[src/rtl/project_pwm_peripheral_timebase_if.sv]
`default_nettype none
// ============================================================================
// Module   : project_pwm_peripheral_timebase_if
// Brief    : Register-file and comparator-side signals of the PWM time base.
// Revision : 1.0 - initial release
// ============================================================================
interface project_pwm_peripheral_timebase_if #(
  parameter int WIDTH     = 16,
  parameter int PSC_WIDTH = 8
);
  logic                 i_enable;
  logic [1:0]           i_mode;
  logic [WIDTH-1:0]     i_period;
  logic [PSC_WIDTH-1:0] i_prescale;
  logic                 i_sync_in;
  logic [WIDTH-1:0]     i_phase;
  logic [WIDTH-1:0]     o_counter;
  logic [WIDTH-1:0]     o_counter_next;
  logic [WIDTH-1:0]     o_period;
  logic                 o_dir;
  logic                 o_tick;
  logic                 o_zero;
  logic                 o_period_match;

  modport master (
    output i_enable, i_mode, i_period, i_prescale, i_sync_in, i_phase,
    input  o_counter, o_counter_next, o_period, o_dir, o_tick, o_zero, o_period_match
  );

  modport slave (
    input  i_enable, i_mode, i_period, i_prescale, i_sync_in, i_phase,
    output o_counter, o_counter_next, o_period, o_dir, o_tick, o_zero, o_period_match
  );
endinterface
`default_nettype wire

[src/rtl/project_pwm_peripheral_timebase.sv]
`default_nettype none
// ============================================================================
// Module   : project_pwm_peripheral_timebase
// Brief    : Up/down/up-down PWM time base with prescaler, phase sync and
//            period-boundary shadowing of mode, period and prescale.
// Revision : 1.0 - initial release
// ============================================================================
module project_pwm_peripheral_timebase #(
  parameter int WIDTH     = 16,
  parameter int PSC_WIDTH = 8
) (
  input  wire logic                        i_clk,
  input  wire logic                        i_reset_n,
  project_pwm_peripheral_timebase_if.slave bus
);

  localparam logic [1:0]           c_MODE_DOWN   = 2'b01;
  localparam logic [1:0]           c_MODE_UPDOWN = 2'b10;
  localparam logic [WIDTH-1:0]     c_ONE         = {{(WIDTH-1){1'b0}}, 1'b1};
  localparam logic [PSC_WIDTH-1:0] c_PSC_ONE     = {{(PSC_WIDTH-1){1'b0}}, 1'b1};

  logic [WIDTH-1:0]     r_cnt;
  logic                 r_dir;
  logic [PSC_WIDTH-1:0] r_psc_cnt;
  logic [1:0]           r_mode;
  logic [WIDTH-1:0]     r_period;
  logic [PSC_WIDTH-1:0] r_psc;
  logic                 r_zero;
  logic                 r_match;

  logic                 w_en;
  logic                 w_act_down;
  logic                 w_act_ud;
  logic                 w_in_down;
  logic [WIDTH-1:0]     w_start;
  logic                 w_tick;
  logic                 w_sync;
  logic                 w_adv;
  logic [WIDTH-1:0]     w_phase_clip;
  logic                 w_cnt_at_p;
  logic                 w_cnt_at_0;
  logic                 w_boundary;
  logic [WIDTH-1:0]     w_step;
  logic                 w_step_dir;
  logic [WIDTH-1:0]     w_next;
  logic                 w_load;
  logic [WIDTH-1:0]     w_period_next;
  logic                 w_event;

  assign w_en         = bus.i_enable;
  assign w_act_down   = (r_mode == c_MODE_DOWN);
  assign w_act_ud     = (r_mode == c_MODE_UPDOWN);
  assign w_in_down    = (bus.i_mode == c_MODE_DOWN);
  assign w_start      = w_in_down ? bus.i_period : '0;
  assign w_tick       = w_en && (r_psc_cnt == r_psc);
  assign w_sync       = w_en && bus.i_sync_in;
  assign w_adv        = w_tick && !w_sync;
  assign w_phase_clip = (bus.i_phase > r_period) ? r_period : bus.i_phase;
  assign w_cnt_at_p   = (r_cnt == r_period);
  assign w_cnt_at_0   = (r_cnt == '0);

  // Step on a tick. A zero period pins the counter and makes every tick a boundary.
  always_comb begin
    w_boundary = 1'b0;
    w_step     = r_cnt;
    w_step_dir = r_dir;
    if (r_period == '0) begin
      w_boundary = 1'b1;
      w_step     = '0;
    end else if (w_act_down) begin
      if (w_cnt_at_0) begin
        w_boundary = 1'b1;
        w_step     = bus.i_period;
      end else begin
        w_step = r_cnt - c_ONE;
      end
    end else if (w_act_ud) begin
      if (r_dir) begin
        w_step = w_cnt_at_p ? (r_cnt - c_ONE) : (r_cnt + c_ONE);
        if (w_cnt_at_p) begin
          w_step_dir = 1'b0;
        end
      end else if (w_cnt_at_0) begin
        w_boundary = 1'b1;
        if (bus.i_period != '0) begin
          w_step     = c_ONE;
          w_step_dir = 1'b1;
        end
      end else begin
        w_step = r_cnt - c_ONE;
      end
    end else begin
      if (w_cnt_at_p) begin
        w_boundary = 1'b1;
        w_step     = '0;
      end else begin
        w_step = r_cnt + c_ONE;
      end
    end
  end

  always_comb begin
    w_next = r_cnt;
    if (!w_en) begin
      w_next = w_start;
    end else if (w_sync) begin
      w_next = w_phase_clip;
    end else if (w_tick) begin
      w_next = w_step;
    end
  end

  assign w_load        = w_adv && w_boundary;
  assign w_period_next = (!w_en || w_load) ? bus.i_period : r_period;
  assign w_event       = w_tick || w_sync;

  always_ff @(posedge i_clk or negedge i_reset_n) begin
    if (!i_reset_n) begin
      r_cnt     <= '0;
      r_dir     <= 1'b1;
      r_psc_cnt <= '0;
      r_mode    <= 2'b00;
      r_period  <= '0;
      r_psc     <= '0;
      r_zero    <= 1'b0;
      r_match   <= 1'b0;
    end else begin
      r_cnt   <= w_next;
      r_zero  <= w_event && (w_next == '0);
      r_match <= w_event && (w_next == w_period_next);
      if (!w_en) begin
        r_mode    <= bus.i_mode;
        r_period  <= bus.i_period;
        r_psc     <= bus.i_prescale;
        r_psc_cnt <= '0;
        r_dir     <= !w_in_down;
      end else if (w_sync) begin
        r_psc_cnt <= '0;
        if (w_act_ud) begin
          r_dir <= 1'b1;
        end
      end else if (w_tick) begin
        r_psc_cnt <= '0;
        r_dir     <= w_step_dir;
        if (w_boundary) begin
          r_mode   <= bus.i_mode;
          r_period <= bus.i_period;
          r_psc    <= bus.i_prescale;
        end
      end else begin
        r_psc_cnt <= r_psc_cnt + c_PSC_ONE;
      end
    end
  end

  // Combinational outputs read as idle while reset is held.
  assign bus.o_counter_next = i_reset_n ? w_next : '0;
  assign bus.o_tick         = i_reset_n && w_adv;
  assign bus.o_counter      = r_cnt;
  assign bus.o_period       = r_period;
  assign bus.o_dir          = r_dir;
  assign bus.o_zero         = r_zero;
  assign bus.o_period_match = r_match;

endmodule
`default_nettype wire

[src/flat_wrapper.sv]
// flat-port wrapper written by rule: the top's interface ports become plain ports
module project_pwm_peripheral_timebase_flat 
#(
  parameter int WIDTH     = 16,
  parameter int PSC_WIDTH = 8
)
  (i_clk, i_reset_n, bus_i_enable, bus_i_mode, bus_i_period, bus_i_prescale, bus_i_sync_in, bus_i_phase, bus_o_counter, bus_o_counter_next, bus_o_period, bus_o_dir, bus_o_tick, bus_o_zero, bus_o_period_match);
  project_pwm_peripheral_timebase_if #(.WIDTH(WIDTH), .PSC_WIDTH(PSC_WIDTH)) bus_i ();
  input  wire logic i_clk;
  input  wire logic i_reset_n;
  input wire logic [$bits(bus_i.i_enable)-1:0] bus_i_enable;
  input wire logic [$bits(bus_i.i_mode)-1:0] bus_i_mode;
  input wire logic [$bits(bus_i.i_period)-1:0] bus_i_period;
  input wire logic [$bits(bus_i.i_prescale)-1:0] bus_i_prescale;
  input wire logic [$bits(bus_i.i_sync_in)-1:0] bus_i_sync_in;
  input wire logic [$bits(bus_i.i_phase)-1:0] bus_i_phase;
  output wire logic [$bits(bus_i.o_counter)-1:0] bus_o_counter;
  output wire logic [$bits(bus_i.o_counter_next)-1:0] bus_o_counter_next;
  output wire logic [$bits(bus_i.o_period)-1:0] bus_o_period;
  output wire logic [$bits(bus_i.o_dir)-1:0] bus_o_dir;
  output wire logic [$bits(bus_i.o_tick)-1:0] bus_o_tick;
  output wire logic [$bits(bus_i.o_zero)-1:0] bus_o_zero;
  output wire logic [$bits(bus_i.o_period_match)-1:0] bus_o_period_match;
  assign bus_i.i_enable = bus_i_enable;
  assign bus_i.i_mode = bus_i_mode;
  assign bus_i.i_period = bus_i_period;
  assign bus_i.i_prescale = bus_i_prescale;
  assign bus_i.i_sync_in = bus_i_sync_in;
  assign bus_i.i_phase = bus_i_phase;
  assign bus_o_counter = bus_i.o_counter;
  assign bus_o_counter_next = bus_i.o_counter_next;
  assign bus_o_period = bus_i.o_period;
  assign bus_o_dir = bus_i.o_dir;
  assign bus_o_tick = bus_i.o_tick;
  assign bus_o_zero = bus_i.o_zero;
  assign bus_o_period_match = bus_i.o_period_match;
  project_pwm_peripheral_timebase #(.WIDTH(WIDTH), .PSC_WIDTH(PSC_WIDTH)) u_core (.i_clk(i_clk), .i_reset_n(i_reset_n), .bus(bus_i));
endmodule
[config.mk]
export PLATFORM = asap7
export DESIGN_NAME = project_pwm_peripheral_timebase_flat
export DESIGN_NICKNAME = d
export VERILOG_FILES = /design/src/rtl/project_pwm_peripheral_timebase_if.sv /design/src/rtl/project_pwm_peripheral_timebase.sv /design/src/flat_wrapper.sv
export SDC_FILE = /design/constraint.sdc
export NUM_CORES = 1
export LEC_CHECK = 0
export ABC_AREA = 1
export BUFFER_PORTS_ARGS = -buffer_cell BUFx2_ASAP7_75t_R
export CORE_ASPECT_RATIO = 1.75
export CORE_MARGIN = 1
export CORE_UTILIZATION = 55
export CORNER = TC
export DETAILED_ROUTE_END_ITERATION = 8
export PLACE_DENSITY = 0.78
export SYNTH_ARGS = -nofsm -noshare
export SYNTH_HDL_FRONTEND = slang
export SYNTH_SLANG_ARGS = --single-unit
[constraint.sdc]
# times in ps, capacitances in fF
create_clock -name i_clk -period 950 [get_ports i_clk]
set_clock_uncertainty 10 [all_clocks]
set_input_delay 0 -clock i_clk [delete_from_list [all_inputs] [get_ports i_clk]]
set_output_delay 0 -clock i_clk [all_outputs]
set_load 1 [all_outputs]
### Word-level counts from Yosys, hierarchy flattened

Index checks and enable logic that the tools add are counted.

* add/sub/neg operators: 3
* order comparisons: 1
* equal/unequal tests: 13
* multiplexer cells: 48
* reductions and logical operators: 18

Operators with widths (count)
* 2-to-1 mux 16 bit: 20
* 2-to-1 mux 8 bit: 7
* logical NOT 16 bit: 3
* == test 16 bit: 2
* 2-to-1 mux 1 bit: 17
* adder 16 x 1 -> 16 bit (second input constant): 1
* > comparator 16 bit: 1
* nonzero test 16 bit: 1
* subtractor 16 x 1 -> 16 bit (second input constant): 1
* adder 8 x 1 -> 8 bit (second input constant): 1
* == test 8 bit: 1
* 2-to-1 mux 2 bit: 4
* logical AND 1 bit: 7
* != test 2 x 1 -> 1 bit (second input constant): 3
* == test 2 x 1 -> 1 bit (second input constant): 2
* AND reduction 4 bit: 1
* logical NOT 1 bit: 3
* != test 3 x 1 -> 1 bit (second input constant): 1
* != test 3 x 2 -> 1 bit (second input constant): 1
* != test 3 bit (second input constant): 1
* AND reduction 3 bit: 1
* == test 2 bit (second input constant): 1
* logical OR 1 bit: 2
* != test 2 bit (second input constant): 1

* register bits: 53
* input port bits: 46
* logic and storage cells: 91

### Longest topological paths before layout

Gate-level depths: netlist of the first run.

* depth after elaboration: 12
* depth in mapped cells: 19
* gate-level depth less buffers: 17

### Worst setup path after synthesis of the first run

Ideal clock, no wire load.

* path type: register to register
* from: register u_core.r_cnt[1] (netlist: u_core.bus.o_counter[1])
* to: register u_core.r_match (netlist: u_core.bus.o_period_match)
* library setup time: 19.8 ps
* arrival time: 425.5 ps
* required time: 920.2 ps
* slack: 494.7 ps
* stages on the path, launching flop included: 17
* buffers on the path: 1
* period minus slack after synthesis: 455.3 ps
* path through: DFFASRHQNx1 -> NAND2x2 -> NOR2x2 -> NAND2x2 -> NOR2x2 -> NAND2x1 -> NAND2x1 -> AOI21x1 -> OAI21x1 -> BUFx6f -> NAND2x1 -> OAI21x1 -> XOR2x2 -> NAND3x1 -> NOR2x1 -> NAND2x1 -> NOR2x1

* cells in the longest elaborated chain, start to end: 11

RTL lines
* start: declaration: RTL line project_pwm_peripheral_timebase.sv:22 `logic [WIDTH-1:0] r_cnt;`
* start signal: assignment: RTL line project_pwm_peripheral_timebase.sv:128 `r_cnt <= w_next;`
* subtractor 16 x 1 -> 16 bit (tied with other cells): RTL line project_pwm_peripheral_timebase.sv:75, project_pwm_peripheral_timebase.sv:79, project_pwm_peripheral_timebase.sv:90
* 2-to-1 mux 16 bit (tied with other cells): RTL line project_pwm_peripheral_timebase.sv:83 `end else if (w_cnt_at_0) begin`
* 2-to-1 mux 16 bit / 2-to-1 mux 1 bit (equally long branches): RTL line project_pwm_peripheral_timebase.sv:78 `if (r_dir) begin`
* 2-to-1 mux 16 bit / 2-to-1 mux 1 bit (equally long branches): RTL line project_pwm_peripheral_timebase.sv:77 `end else if (w_act_ud) begin`
* 2-to-1 mux 16 bit / 2-to-1 mux 1 bit (equally long branches): RTL line project_pwm_peripheral_timebase.sv:70 `end else if (w_act_down) begin`
* 2-to-1 mux 16 bit / 2-to-1 mux 1 bit (equally long branches): RTL line project_pwm_peripheral_timebase.sv:67 `if (r_period == '0) begin`
* 2-to-1 mux 16 bit / logical AND 1 bit (equally long branches): RTL line project_pwm_peripheral_timebase.sv:108, project_pwm_peripheral_timebase.sv:113
* 2-to-1 mux 16 bit / logical OR 1 bit (equally long branches): RTL line project_pwm_peripheral_timebase.sv:106, project_pwm_peripheral_timebase.sv:114
* 2-to-1 mux 16 bit, on equally long branches: RTL line project_pwm_peripheral_timebase.sv:104, project_pwm_peripheral_timebase.sv:114
* == test 16 bit (*): RTL line project_pwm_peripheral_timebase.sv:130 `r_match <= w_event && (w_next == w_period_next);`
* logical AND 1 bit (*): RTL line project_pwm_peripheral_timebase.sv:130
* end signal: assignment: RTL line project_pwm_peripheral_timebase.sv:130
* end: declaration: RTL line project_pwm_peripheral_timebase.sv:29 `logic r_match;`

Mark *: on every way between the ends. The rest lies on a longest branch, timed or not.
A chain may end at the register's enable or synchronous reset.

### Worst setup path after layout of the first run

* from: register u_core.r_cnt[4] (netlist: u_core.bus.o_counter[4])
* to: register u_core.r_match (netlist: u_core.bus.o_period_match)

Same word-level chain as after synthesis.

==> results of run 1 <==
==> power groups by stage <==
stage	combinational (W)	clock, W	sequential [W]
after floorplan	0.000133	0	0.0000575
final	0.000152	0.0000350	0.0000678
after detailed placement	0.000142	0	0.0000691
after global routing	0.000157	0.0000368	0.0000683
after global placement	0.000141	0	0.0000689
after CTS	0.000150	0.0000352	0.0000676
==> sequential cells by signal, indices dropped and copies added, names as in the netlist <==
name,cells
u_core.r_psc_cnt,8
u_core.bus.o_zero,1
u_core.bus.o_period_match,1
u_core.bus.o_period,16
u_core.bus.o_counter,16
u_core.r_psc,8
u_core.r_mode,2
u_core.bus.o_dir,1
==> through the flow <==
stage / instance area (um2) / setup WS [ps] / total power [W] / cells / util, %
final: 119.2 / 298.2 / 0.0002545 / 1226 / 65.18
after global routing: 119.2 / 277.7 / 0.0002622 / 1226 / 65.18
after CTS: 119.0 / 309.0 / 0.0002530 / 1225 / 65.10
after detailed placement: 110.8 / 317.6 / 0.0002107 / 1115 / 60.57
after global placement: 110.8 / 329.3 / 0.0002100 / 1115 / 60.57
after floorplan: 104.4 / 494.7 / 0.0001901 / 937 / -
==> cells in the mapped netlist, types with 2 or more instances <==
cell / instances / area [um2]
NOR2x1_ASAP7_75t_R: 127 / 11.11
NAND2x1_ASAP7_75t_R: 122 / 10.67
INVx1_ASAP7_75t_R: 104 / 4.549
AOI21x1_ASAP7_75t_R: 75 / 8.748
XOR2x2_ASAP7_75t_R: 59 / 9.462
DFFASRHQNx1_ASAP7_75t_R: 53 / 20.09
OAI21x1_ASAP7_75t_R: 53 / 6.182
AO21x1_ASAP7_75t_R: 42 / 3.674
AND3x1_ASAP7_75t_R: 41 / 3.587
AND2x2_ASAP7_75t_R: 37 / 3.237
XNOR2x2_ASAP7_75t_R: 25 / 4.010
BUFx3_ASAP7_75t_R: 23 / 2.012
NAND3x1_ASAP7_75t_R: 22 / 3.528
BUFx2_ASAP7_75t_R: 21 / 1.531
NOR3x1_ASAP7_75t_R: 11 / 1.764
OA21x2_ASAP7_75t_R: 9 / 0.9185
OR4x1_ASAP7_75t_R: 8 / 0.8165
AND4x1_ASAP7_75t_R: 7 / 0.7144
NAND2x2_ASAP7_75t_R: 7 / 1.021
BUFx4f_ASAP7_75t_R: 6 / 0.6998
OR3x1_ASAP7_75t_R: 6 / 0.5249
AO21x2_ASAP7_75t_R: 5 / 0.5103
BUFx6f_ASAP7_75t_R: 4 / 0.5832
MAJx2_ASAP7_75t_R: 4 / 0.5249
INVx2_ASAP7_75t_R: 3 / 0.1750
OAI22x1_ASAP7_75t_R: 3 / 0.4374
AOI211x1_ASAP7_75t_R: 2 / 0.3499
NOR2x2_ASAP7_75t_R: 2 / 0.2916
==> path summary, 6_finish.rpt <==
path	depth (start not counted)	startpoint	endpoint
setup / recovery	18	u_core.bus.o_counter[4]	u_core.bus.o_period_match
hold / removal	7	bus_i_phase[12]	u_core.bus.o_counter[12]
setup reg to reg	18	u_core.bus.o_counter[4]	u_core.bus.o_period_match
hold reg to reg	1	u_core.r_psc_cnt[0]	u_core.r_psc_cnt[0]
max in group asynchronous	5	i_reset_n	u_core.bus.o_dir
min in group asynchronous	5	i_reset_n	u_core.bus.o_period[3]
==> tightest hold or removal path, cell delays in order <==
cell,delay (ps)
BUFx2_ASAP7_75t_R,20
INVx1_ASAP7_75t_R,11
NAND2x1_ASAP7_75t_R,10
AOI21x1_ASAP7_75t_R,12
AOI21x1_ASAP7_75t_R,12
NOR2x1_ASAP7_75t_R,13
INVx1_ASAP7_75t_R,12
==> cell families (layout without fill, tap and decap cells) <==
group	count (synthesis)	after routing	share of synthesized area [%]
and+or+nand+nor	391	391	36.58
AOI/OAI and AO/OA	191	191	20.65
buffers and inverters	161	318	9.352
xor gates and xnor gates	84	84	13.19
DFF	53	53	19.67
adders and majority gates	4	4	0.5140
other	1	53	0.04283
==> metal layers <==
layer | track usage [%] | up-vias
M4 | 1.667 | 86
M6 | 0 | 0
M5 | 4.537 | 0
M2 | 24.65 | 4498
M1 | - | 3168
M3 | 32.91 | 516
M7 | 0 | -
==> cells in the final DEF (no fill, tap or decap), types with 42 or more instances in the layout <==
| cell type | n |
|---|---|
| BUFx2_ASAP7_75t_R | 201 |
| NOR2x1_ASAP7_75t_R | 127 |
| NAND2x1_ASAP7_75t_R | 122 |
| INVx1_ASAP7_75t_R | 104 |
| AOI21x1_ASAP7_75t_R | 75 |
| XOR2x2_ASAP7_75t_R | 59 |
| OAI21x1_ASAP7_75t_R | 53 |
| DFFASRHQNx1_ASAP7_75t_R | 53 |
| TIEHIx1_ASAP7_75t_R | 53 |
| AO21x1_ASAP7_75t_R | 42 |
==> what timing repair did <==
item | 4_1_cts | 5_1_grt
hold buffers | 103 | 0
endpoints found under the setup margin | 0 | 0
hold endpoints to repair | 76 | 0
==> layout make-up <==
type	count	area, um2
Multi-Input combinational cell	670	72.43
Fill cell	1057	63.67
Inverter	107	4.724
Tap cell	132	3.849
Tie cell	53	2.318
Sequential cell	53	20.09
Clock buffer	7	0.7582
Timing Repair Buffer	204	14.99
==> report_table.html, run 1 <==
<table>
<tr><th>Metric</th><th>Value</th></tr>
<tr><th colspan="2">Global routing</th></tr>
<tr><td>Gr usage total</td><td>13.42%</td></tr>
<tr><td>First-pass GRT wire length</td><td>4.106 mm</td></tr>
<tr><td>Via count of the first global-routing pass</td><td>7874</td></tr>
<tr><td>Largest net degree at the start of global routing</td><td>44</td></tr>
<tr><td>Total grt overflow</td><td>0</td></tr>
<tr><th colspan="2">Detailed routing</th></tr>
<tr><td>Vias after detailed routing</td><td>8268</td></tr>
<tr><td>WL M2</td><td>758 um</td></tr>
<tr><td>DR iter-0 viols</td><td>between 100 and 150</td></tr>
<tr><td>WL M3</td><td>1.598 mm</td></tr>
<tr><td>Average detailed-routed wire length per instance</td><td>about 2.2 um</td></tr>
<tr><td>Detailed-router iteration count before antenna repair</td><td>4</td></tr>
<tr><td>M4 layer wire length in the routed design</td><td>243 um</td></tr>
<tr><td>Routed wire length</td><td>2.726 mm</td></tr>
<tr><td>DRC errors left</td><td>0</td></tr>
<tr><td>Mean number of vias per cell</td><td>6.744</td></tr>
<tr><td>Topmost layer with routed signal wires</td><td>M5</td></tr>
<tr><td>Remaining antenna violation count after routing</td><td>0</td></tr>
<tr><th colspan="2">Layout</th></tr>
<tr><td>Signed area change from the synthesized netlist to the final layout</td><td>16.69%</td></tr>
<tr><td>Number of antenna repair diodes</td><td>0</td></tr>
<tr><td>Share of post-route cells with drive strength above 1</td><td>33.27%</td></tr>
<tr><td>Nets</td><td>1140</td></tr>
<tr><th colspan="2">Floorplan</th></tr>
<tr><td>Initial cell density of the core</td><td>55.85%</td></tr>
<tr><td>Total I/O pin count</td><td>98</td></tr>
<tr><td>Area inside the core boundary</td><td>182.8 um2</td></tr>
<tr><td>Die height</td><td>20.03 um</td></tr>
<tr><td>Floorplan die area</td><td>between 200 and 250 um2</td></tr>
<tr><td>Die extent in x</td><td>12.30 um</td></tr>
<tr><td>Number of cell rows</td><td>66</td></tr>
<tr><th colspan="2">CTS</th></tr>
<tr><td>Sink count of the clock tree</td><td>between 50 and 60</td></tr>
<tr><td>CTS H-Tree Depth</td><td>2</td></tr>
<tr><td>Post-CTS repair timing setup buffer count</td><td>0</td></tr>
<tr><td>CTS clock-pin slew for the worst setup and hold paths</td><td>30 ps</td></tr>
<tr><td>CTS tree</td><td>done</td></tr>
<tr><td>Total clock buffers created by CTS</td><td>5</td></tr>
<tr><td>Post-CTS Resized</td><td>0</td></tr>
<tr><td>CTS root buffer</td><td>BUFx4_ASAP7_75t_R</td></tr>
<tr><td>Insertion delay to the later sink of the worst-skew pair</td><td>slightly above 60 ps</td></tr>
<tr><td>Deepest clock path buffer count</td><td>2</td></tr>
<tr><th colspan="2">Setup path</th></tr>
<tr><td>Highest-delay cell along the critical path</td><td>DFFASRHQNx1_ASAP7_75t_R</td></tr>
<tr><td>Critical path's largest stage delay</td><td>around 94 ps</td></tr>
<tr><td>Required arrival time at the worst endpoint</td><td>a little under 1000 ps</td></tr>
<tr><td>Worst Path Buf+Inv</td><td>3</td></tr>
<tr><td>Dominant cell type by count on the critical path</td><td>NAND2x1_ASAP7_75t_R</td></tr>
<tr><td>Critical path startpoint category</td><td>register</td></tr>
<tr><td>Crit-path cells</td><td>NAND2x1, NOR2x1, NAND2x2, NOR2x2, NAND2x1, NAND2x1, AOI21x1, OAI21x1, BUFx3, NAND2x1, BUFx2, NAND2x2, INVx1, AOI21x1, NOR2x1, NOR3x1, NAND2x1, NOR2x1</td></tr>
<tr><td>Worst Path Class, Setup</td><td>reg2reg</td></tr>
<tr><td>Critical path endpoint category</td><td>register</td></tr>
<tr><td>Register-to-register setup slack</td><td>298 ps</td></tr>
<tr><td>Worst-path fanout max</td><td>40</td></tr>
<tr><td>Arrival time reported for the critical path endpoint</td><td>689 ps</td></tr>
<tr><td>Kind of cell adding the most delay to the critical path</td><td>simple AND/OR/NAND/NOR gates</td></tr>
<tr><th colspan="2">Power</th></tr>
<tr><td>Highest ir drop seen on vdd</td><td>between 0.0009 and 0.001 V</td></tr>
<tr><td>Share of power burned in registers</td><td>26.6%</td></tr>
<tr><td>Combinational fraction of design power</td><td>59.6%</td></tr>
<tr><td>LEAKAGE</td><td>~84 nW</td></tr>
<tr><td>Internal power</td><td>approximately 0.00014 W</td></tr>
<tr><td>Power density over the cells</td><td>about 2100 nW/um2</td></tr>
<tr><td>Relative contribution of the clock network to total power</td><td>13.8%</td></tr>
<tr><td>Switching power total</td><td>roughly 0.00012 W</td></tr>
<tr><td>Proportion of total power due to net switching</td><td>46.49%</td></tr>
<tr><th colspan="2">Hold path</th></tr>
<tr><td>Class of the tightest hold or removal check</td><td>in2reg</td></tr>
<tr><th colspan="2">STA</th></tr>
<tr><td>Post-route clock period utilization</td><td>68.61%</td></tr>
<tr><td>Number of slew-limit violations in the final report</td><td>0</td></tr>
<tr><td>Final count of hold timing violations</td><td>0</td></tr>
<tr><td>Total negative slack for setup checks</td><td>0 ps</td></tr>
<tr><td>Setup repair after global routing missed its margin</td><td>false</td></tr>
<tr><td>Fmax achieved</td><td>between 1.5 and 2 GHz</td></tr>
<tr><td>Worst hold slack</td><td>2.077 ps</td></tr>
<tr><td>Final setup violation count</td><td>0</td></tr>
<tr><td>Min cycle time layout</td><td>651.8 ps</td></tr>
<tr><td>Relative slew margins</td><td>27.71%</td></tr>
<tr><td>Slew at the pin with the worst max-slew slack</td><td>231.3 ps</td></tr>
<tr><th colspan="2">Place</th></tr>
<tr><td>Post-DP HPWL</td><td>2.185 mm</td></tr>
<tr><td>GPL Wtd Cong</td><td>between 0.6 and 0.7</td></tr>
<tr><td>Port buffer count</td><td>97</td></tr>
<tr><th colspan="2">Synthesis</th></tr>
<tr><td>Synth warnings</td><td>1</td></tr>
<tr><td>Per-instance average area after synthesis</td><td>0.1154 um2</td></tr>
<tr><td>Sequential cell area fraction in the yosys report</td><td>19.67%</td></tr>
<tr><td>Async set-reset flop share out of synthesis</td><td>100.0%</td></tr>
<tr><td>Synthesized cell area</td><td>102.1 um2</td></tr>
<tr><td>Flip-flop and latch count after synthesis</td><td>53</td></tr>
<tr><td>Synthesized instance count</td><td>885</td></tr>
<tr><td>Post-synth top flop</td><td>DFFASRHQNx1_ASAP7_75t_R</td></tr>
<tr><td>Post-synth cell types</td><td>32</td></tr>
<tr><th colspan="2">Flow run</th></tr>
<tr><td>Max-cap check violation count</td><td>0</td></tr>
<tr><th colspan="2">Outcome</th></tr>
<tr><td>Outcome</td><td>completed</td></tr>
</table>
Power figures use the tool's default switching activity.
==> run 2: changes to the inputs <==
--- a/config.mk
+++ b/config.mk
@@ -5,7 +5,7 @@
 export SDC_FILE = /design/constraint.sdc
 export NUM_CORES = 1
 export LEC_CHECK = 0
-export ABC_AREA = 1
+export ABC_AREA = 0
 export BUFFER_PORTS_ARGS = -buffer_cell BUFx2_ASAP7_75t_R
 export CORE_ASPECT_RATIO = 1.75
 export CORE_MARGIN = 1
==> constraint.sdc (replaced) <==
# times in ps, capacitances in fF
create_clock -name i_clk -period 640 [get_ports i_clk]
set_clock_uncertainty 10 [all_clocks]
set_input_delay 0 -clock i_clk [delete_from_list [all_inputs] [get_ports i_clk]]
set_output_delay 0 -clock i_clk [all_outputs]
set_load 1 [all_outputs]
==> run 2 against run 1 <==
Net effect:
- core utilization grew 2.2 points
- worst setup slack lost 250 ps
- power grew 73%
- critical path depth shrank 8
- cell area shrank 9.0%
- cell count shrank 13%
- via count grew 6.6%
- critical path type is now reg2out
- critical endpoint is now bus_o_counter_next[8]
- largest cell class unchanged
- largest power group unchanged
- highest routed layer is now M7
==> report_table.html, run 2 <==
<table>
<tr><th>Metric</th><th>Value</th></tr>
<tr><th colspan="2">Outcome</th></tr>
<tr><td>Outcome</td><td>completed</td></tr>
<tr><th colspan="2">CTS</th></tr>
<tr><td>CTS clock-pin slew for the worst setup and hold paths</td><td>35 ps (+5 ps)</td></tr>
<tr><td>Insertion delay to the later sink of the worst-skew pair</td><td>65 ps (+3 ps)</td></tr>
<tr><td>Deepest clock path buffer count</td><td>2 (unchanged)</td></tr>
<tr><td>Post-CTS Resized</td><td>0 (unchanged)</td></tr>
<tr><td>CTS tree</td><td>done</td></tr>
<tr><td>CTS H-Tree Depth</td><td>2 (unchanged)</td></tr>
<tr><td>Sink count of the clock tree</td><td>53 (unchanged)</td></tr>
<tr><td>CTS root buffer</td><td>BUFx4_ASAP7_75t_R</td></tr>
<tr><td>Total clock buffers created by CTS</td><td>5 (unchanged)</td></tr>
<tr><th colspan="2">STA</th></tr>
<tr><td>Post-route clock period utilization</td><td>91.99%</td></tr>
<tr><td>Fmax achieved</td><td>~1.7 GHz</td></tr>
<tr><td>Final count of hold timing violations</td><td>0 (unchanged)</td></tr>
<tr><td>PnR worst setup slack</td><td>51.28 ps (-247.0 ps)</td></tr>
<tr><td>Relative slew margins</td><td>35.60% (+7.9 points)</td></tr>
<tr><td>Min cycle time layout</td><td>between 500 and 600 ps</td></tr>
<tr><td>Number of slew-limit violations in the final report</td><td>0 (unchanged)</td></tr>
<tr><td>Slew at the pin with the worst max-slew slack</td><td>206.1 ps (-25.24 ps)</td></tr>
<tr><td>Total negative slack for setup checks</td><td>0 ps (unchanged)</td></tr>
<tr><td>Setup repair after global routing missed its margin</td><td>false</td></tr>
<tr><td>Final setup violation count</td><td>0 (unchanged)</td></tr>
<tr><th colspan="2">Layout</th></tr>
<tr><td>Fillers</td><td>865 (-18%)</td></tr>
<tr><td>Most common cell after layout, fill and taps aside</td><td>BUFx2_ASAP7_75t_R</td></tr>
<tr><td>Signed area change from the synthesized netlist to the final layout</td><td>20.03%</td></tr>
<tr><td>Share of post-route cells with drive strength above 1</td><td>47.23% (+14 points)</td></tr>
<tr><td>Share of the core filled with cells in the final layout</td><td>67.39% (+2.2 points)</td></tr>
<tr><td>Most used cells in the layout excluding fill and tap cells</td><td>BUFx2_ASAP7_75t_R, INVx1_ASAP7_75t_R, AO21x1_ASAP7_75t_R, AND2x2_ASAP7_75t_R</td></tr>
<tr><td>Number of cells in the finished layout apart from fillers</td><td>1064 (-13%)</td></tr>
<tr><td>Total area of multi-input combinational cells</td><td>62.66 um2 (-13%)</td></tr>
<tr><td>Number of antenna repair diodes</td><td>0 (unchanged)</td></tr>
<tr><td>Nets</td><td>985 (-14%)</td></tr>
<tr><td>Area occupied by registers</td><td>20.09 um2 (unchanged)</td></tr>
<tr><th colspan="2">Synthesis</th></tr>
<tr><td>Synth warnings</td><td>1 (unchanged)</td></tr>
<tr><td>Synth top area share</td><td>22.24% (+2.6 points)</td></tr>
<tr><td>Async set-reset flop share out of synthesis</td><td>100.0% (unchanged)</td></tr>
<tr><td>Cell types with the highest counts after synthesis</td><td>INVx1_ASAP7_75t_R, AO21x1_ASAP7_75t_R, AND2x2_ASAP7_75t_R, DFFASRHQNx1_ASAP7_75t_R, BUFx2_ASAP7_75t_R</td></tr>
<tr><td>Synthesized cell area</td><td>90.34 um2 (-12%)</td></tr>
<tr><td>Sequential cell area fraction in the yosys report</td><td>22.24% (+2.6 points)</td></tr>
<tr><td>Flip-flop and latch count after synthesis</td><td>53 (unchanged)</td></tr>
<tr><td>Post-synth top flop</td><td>DFFASRHQNx1_ASAP7_75t_R</td></tr>
<tr><td>Most common cell in the synthesized netlist</td><td>INVx1_ASAP7_75t_R</td></tr>
<tr><td>Synthesized instance count</td><td>721 (-19%)</td></tr>
<tr><td>Cell type with the highest aggregate area in the netlist</td><td>DFFASRHQNx1_ASAP7_75t_R</td></tr>
<tr><td>Synth area leaders</td><td>DFFASRHQNx1_ASAP7_75t_R, XNOR2x2_ASAP7_75t_R, AO21x1_ASAP7_75t_R</td></tr>
<tr><td>Post-synth cell types</td><td>43 (+34%)</td></tr>
<tr><td>Per-instance average area after synthesis</td><td>0.1253 um2 (+8.6%)</td></tr>
<tr><th colspan="2">Detailed routing</th></tr>
<tr><td>Detailed-router iteration count before antenna repair</td><td>4 (unchanged)</td></tr>
<tr><td>DR iter-0 viols</td><td>278 (+150%)</td></tr>
<tr><td>DRC errors left</td><td>0 (unchanged)</td></tr>
<tr><td>Vias after detailed routing</td><td>8815 (+6.6%)</td></tr>
<tr><td>Routed wire length</td><td>3.112 mm (+14%)</td></tr>
<tr><td>Topmost layer with routed signal wires</td><td>M7</td></tr>
<tr><td>WL M3</td><td>1.594 mm (-0.25%)</td></tr>
<tr><td>M4 layer wire length in the routed design</td><td>428 um (+76%)</td></tr>
<tr><td>Mean number of vias per cell</td><td>8.285 (+23%)</td></tr>
<tr><td>Average detailed-routed wire length per instance</td><td>2.925 um (+32%)</td></tr>
<tr><td>WL M2</td><td>742 um (-2.1%)</td></tr>
<tr><td>Remaining antenna violation count after routing</td><td>0 (unchanged)</td></tr>
<tr><th colspan="2">Global routing</th></tr>
<tr><td>Gr usage total</td><td>16.70% (+3.3 points)</td></tr>
<tr><td>Total grt overflow</td><td>0 (unchanged)</td></tr>
<tr><td>Largest net degree at the start of global routing</td><td>49 (+11%)</td></tr>
<tr><td>First-pass GRT wire length</td><td>4.537 mm (+10%)</td></tr>
<tr><td>Via count of the first global-routing pass</td><td>8049 (+2.2%)</td></tr>
<tr><th colspan="2">Place</th></tr>
<tr><td>Post-DP HPWL</td><td>2.360 mm (+8.0%)</td></tr>
<tr><td>Port buffer count</td><td>97 (unchanged)</td></tr>
<tr><td>GPL Wtd Cong</td><td>0.6733 (+5.1%)</td></tr>
<tr><td>Worst setup slack after placement</td><td>77.45 ps (-240.2 ps)</td></tr>
<tr><td>Cell total after placement</td><td>943 (-15%)</td></tr>
<tr><th colspan="2">Floorplan</th></tr>
<tr><td>Initial cell density of the core</td><td>56.14% (+0.29 points)</td></tr>
<tr><td>Total I/O pin count</td><td>98 (unchanged)</td></tr>
<tr><td>Area inside the core boundary</td><td>160.9 um2 (-12%)</td></tr>
<tr><td>Floorplan die area</td><td>221.5 um2 (-10%)</td></tr>
<tr><td>Die height</td><td>18.95 um (-5.4%)</td></tr>
<tr><td>Die extent in x</td><td>11.69 um (-5.0%)</td></tr>
<tr><td>Number of cell rows</td><td>62 (-6.1%)</td></tr>
<tr><th colspan="2">Power</th></tr>
<tr><td>Highest ir drop seen on vdd</td><td>0.001942 V (+110%)</td></tr>
<tr><td>Power density over the cells</td><td>4056 nW/um2 (+90%)</td></tr>
<tr><td>LEAKAGE</td><td>80.67 nW (-4.3%)</td></tr>
<tr><td>Post-layout power</td><td>0.0004398 W (+73%)</td></tr>
<tr><th colspan="2">Setup path</th></tr>
<tr><td>Arrival time reported for the critical path endpoint</td><td>579 ps (-110 ps)</td></tr>
<tr><td>Worst Path Class, Setup</td><td>reg2out</td></tr>
<tr><td>Required arrival time at the worst endpoint</td><td>630 ps (-357 ps)</td></tr>
<tr><td>Worst-path fanout max</td><td>19 (-53%)</td></tr>
<tr><td>Critical path endpoint category</td><td>output pin</td></tr>
<tr><td>Critical path startpoint category</td><td>register</td></tr>
<tr><th colspan="2">Flow run</th></tr>
<tr><td>Max-cap check violation count</td><td>0 (unchanged)</td></tr>
<tr><th colspan="2">Hold path</th></tr>
<tr><td>Class of the tightest hold or removal check</td><td>in2async</td></tr>
</table>
==> run 2: cell count changes in the layout (fill, tap and decap cells not counted), sizes merged, moves of 19 or more <==
cell   previous run  this run
AND2             37        56
AOI21            75        11
INV             107        60
NAND2           129        25
NAND3            22         3
NOR2            129        36
OA211             1        25
OAI21            53        10
XNOR2            25        47
XOR2             59        25
==> run 2: layout make-up <==
class                           count  share of cell area [%]
Inverter                           58                   2.340
Clock inverter                      3                  0.4706
Tie cell                           53                   2.138
Multi-Input combinational cell    548                   57.79
Timing Repair Buffer              220                   14.93
Clock buffer                        5                  0.4706
Sequential cell                    53                   18.53
Tap cell                          124                   3.335
==> run 2: critical path, cell delays in order (launching register included) <==
cell                     delay [ps]
DFFASRHQNx1_ASAP7_75t_R         103
XNOR2x1_ASAP7_75t_R              37
OR4x1_ASAP7_75t_R                46
OR5x1_ASAP7_75t_R                98
INVx1_ASAP7_75t_R                51
AO21x1_ASAP7_75t_R               38
AO21x1_ASAP7_75t_R               27
AO221x1_ASAP7_75t_R              25
AO22x1_ASAP7_75t_R               37
AND2x2_ASAP7_75t_R               28
BUFx2_ASAP7_75t_R                19
==> run 2: what timing repair did <==
action | CTS | global route
hold buffers | 112 | 1
hold endpoints to repair | 65 | 1
setup buffers | 0 | 0
==> run 2: through the flow <==
| step | instance area, um2 | hold slack, ps |
|---|---|---|
| after global routing | 108.4 | 0.7898 |
| after detailed placement | 99.17 | 9.217 |
| after CTS | 108.4 | 0.6757 |
| after global placement | 99.17 | 9.352 |
| final | 108.4 | 1.157 |
| after floorplan | 92.61 | -36.67 |
==> run 2: routing by layer <==
metal  GRT usage [%]  up-vias
M1                 -     2992
M2             29.08     4576
M3             36.13      991
M4             4.394      248
M5             11.26        4
M6           0.02904        4
M7            0.6048        -
==> run 2: worst paths after layout <==
kind | endpoint | slack [ps] | cells after the start | start
max | bus_o_counter_next[8] | 51 | 10 | u_core.bus.o_period[5]
min in group i_clk | u_core.bus.o_counter[1] | 3 | 4 | bus_i_period[1]
max reg2reg | u_core.bus.o_period_match | 62 | 10 | u_core.bus.o_period[5]
min reg2reg | u_core.r_psc_cnt[5] | 68 | 2 | u_core.r_psc_cnt[5]
min | u_core.r_psc_cnt[7] | 1 | 5 | i_reset_n
max in group asynchronous | u_core.bus.o_dir | 567 | 5 | i_reset_n
==> run 2: where the power goes <==
group / switching [W] / internal (W)
clock: 0.0000391 / 0.0000174
combinational: 0.000132 / 0.000138
sequential: 0.0000267 / 0.0000863
==> run 2: cell families after synthesis <==
group / count (synthesis) / synth area share (%)
other cells: 1 / 0.04842
simple gates: 271 / 28.76
buf+inv: 119 / 8.344
flops: 53 / 22.24
compound gates: 204 / 27.58
fa+ha+maj: 1 / 0.1453
xor+xnor: 72 / 12.88
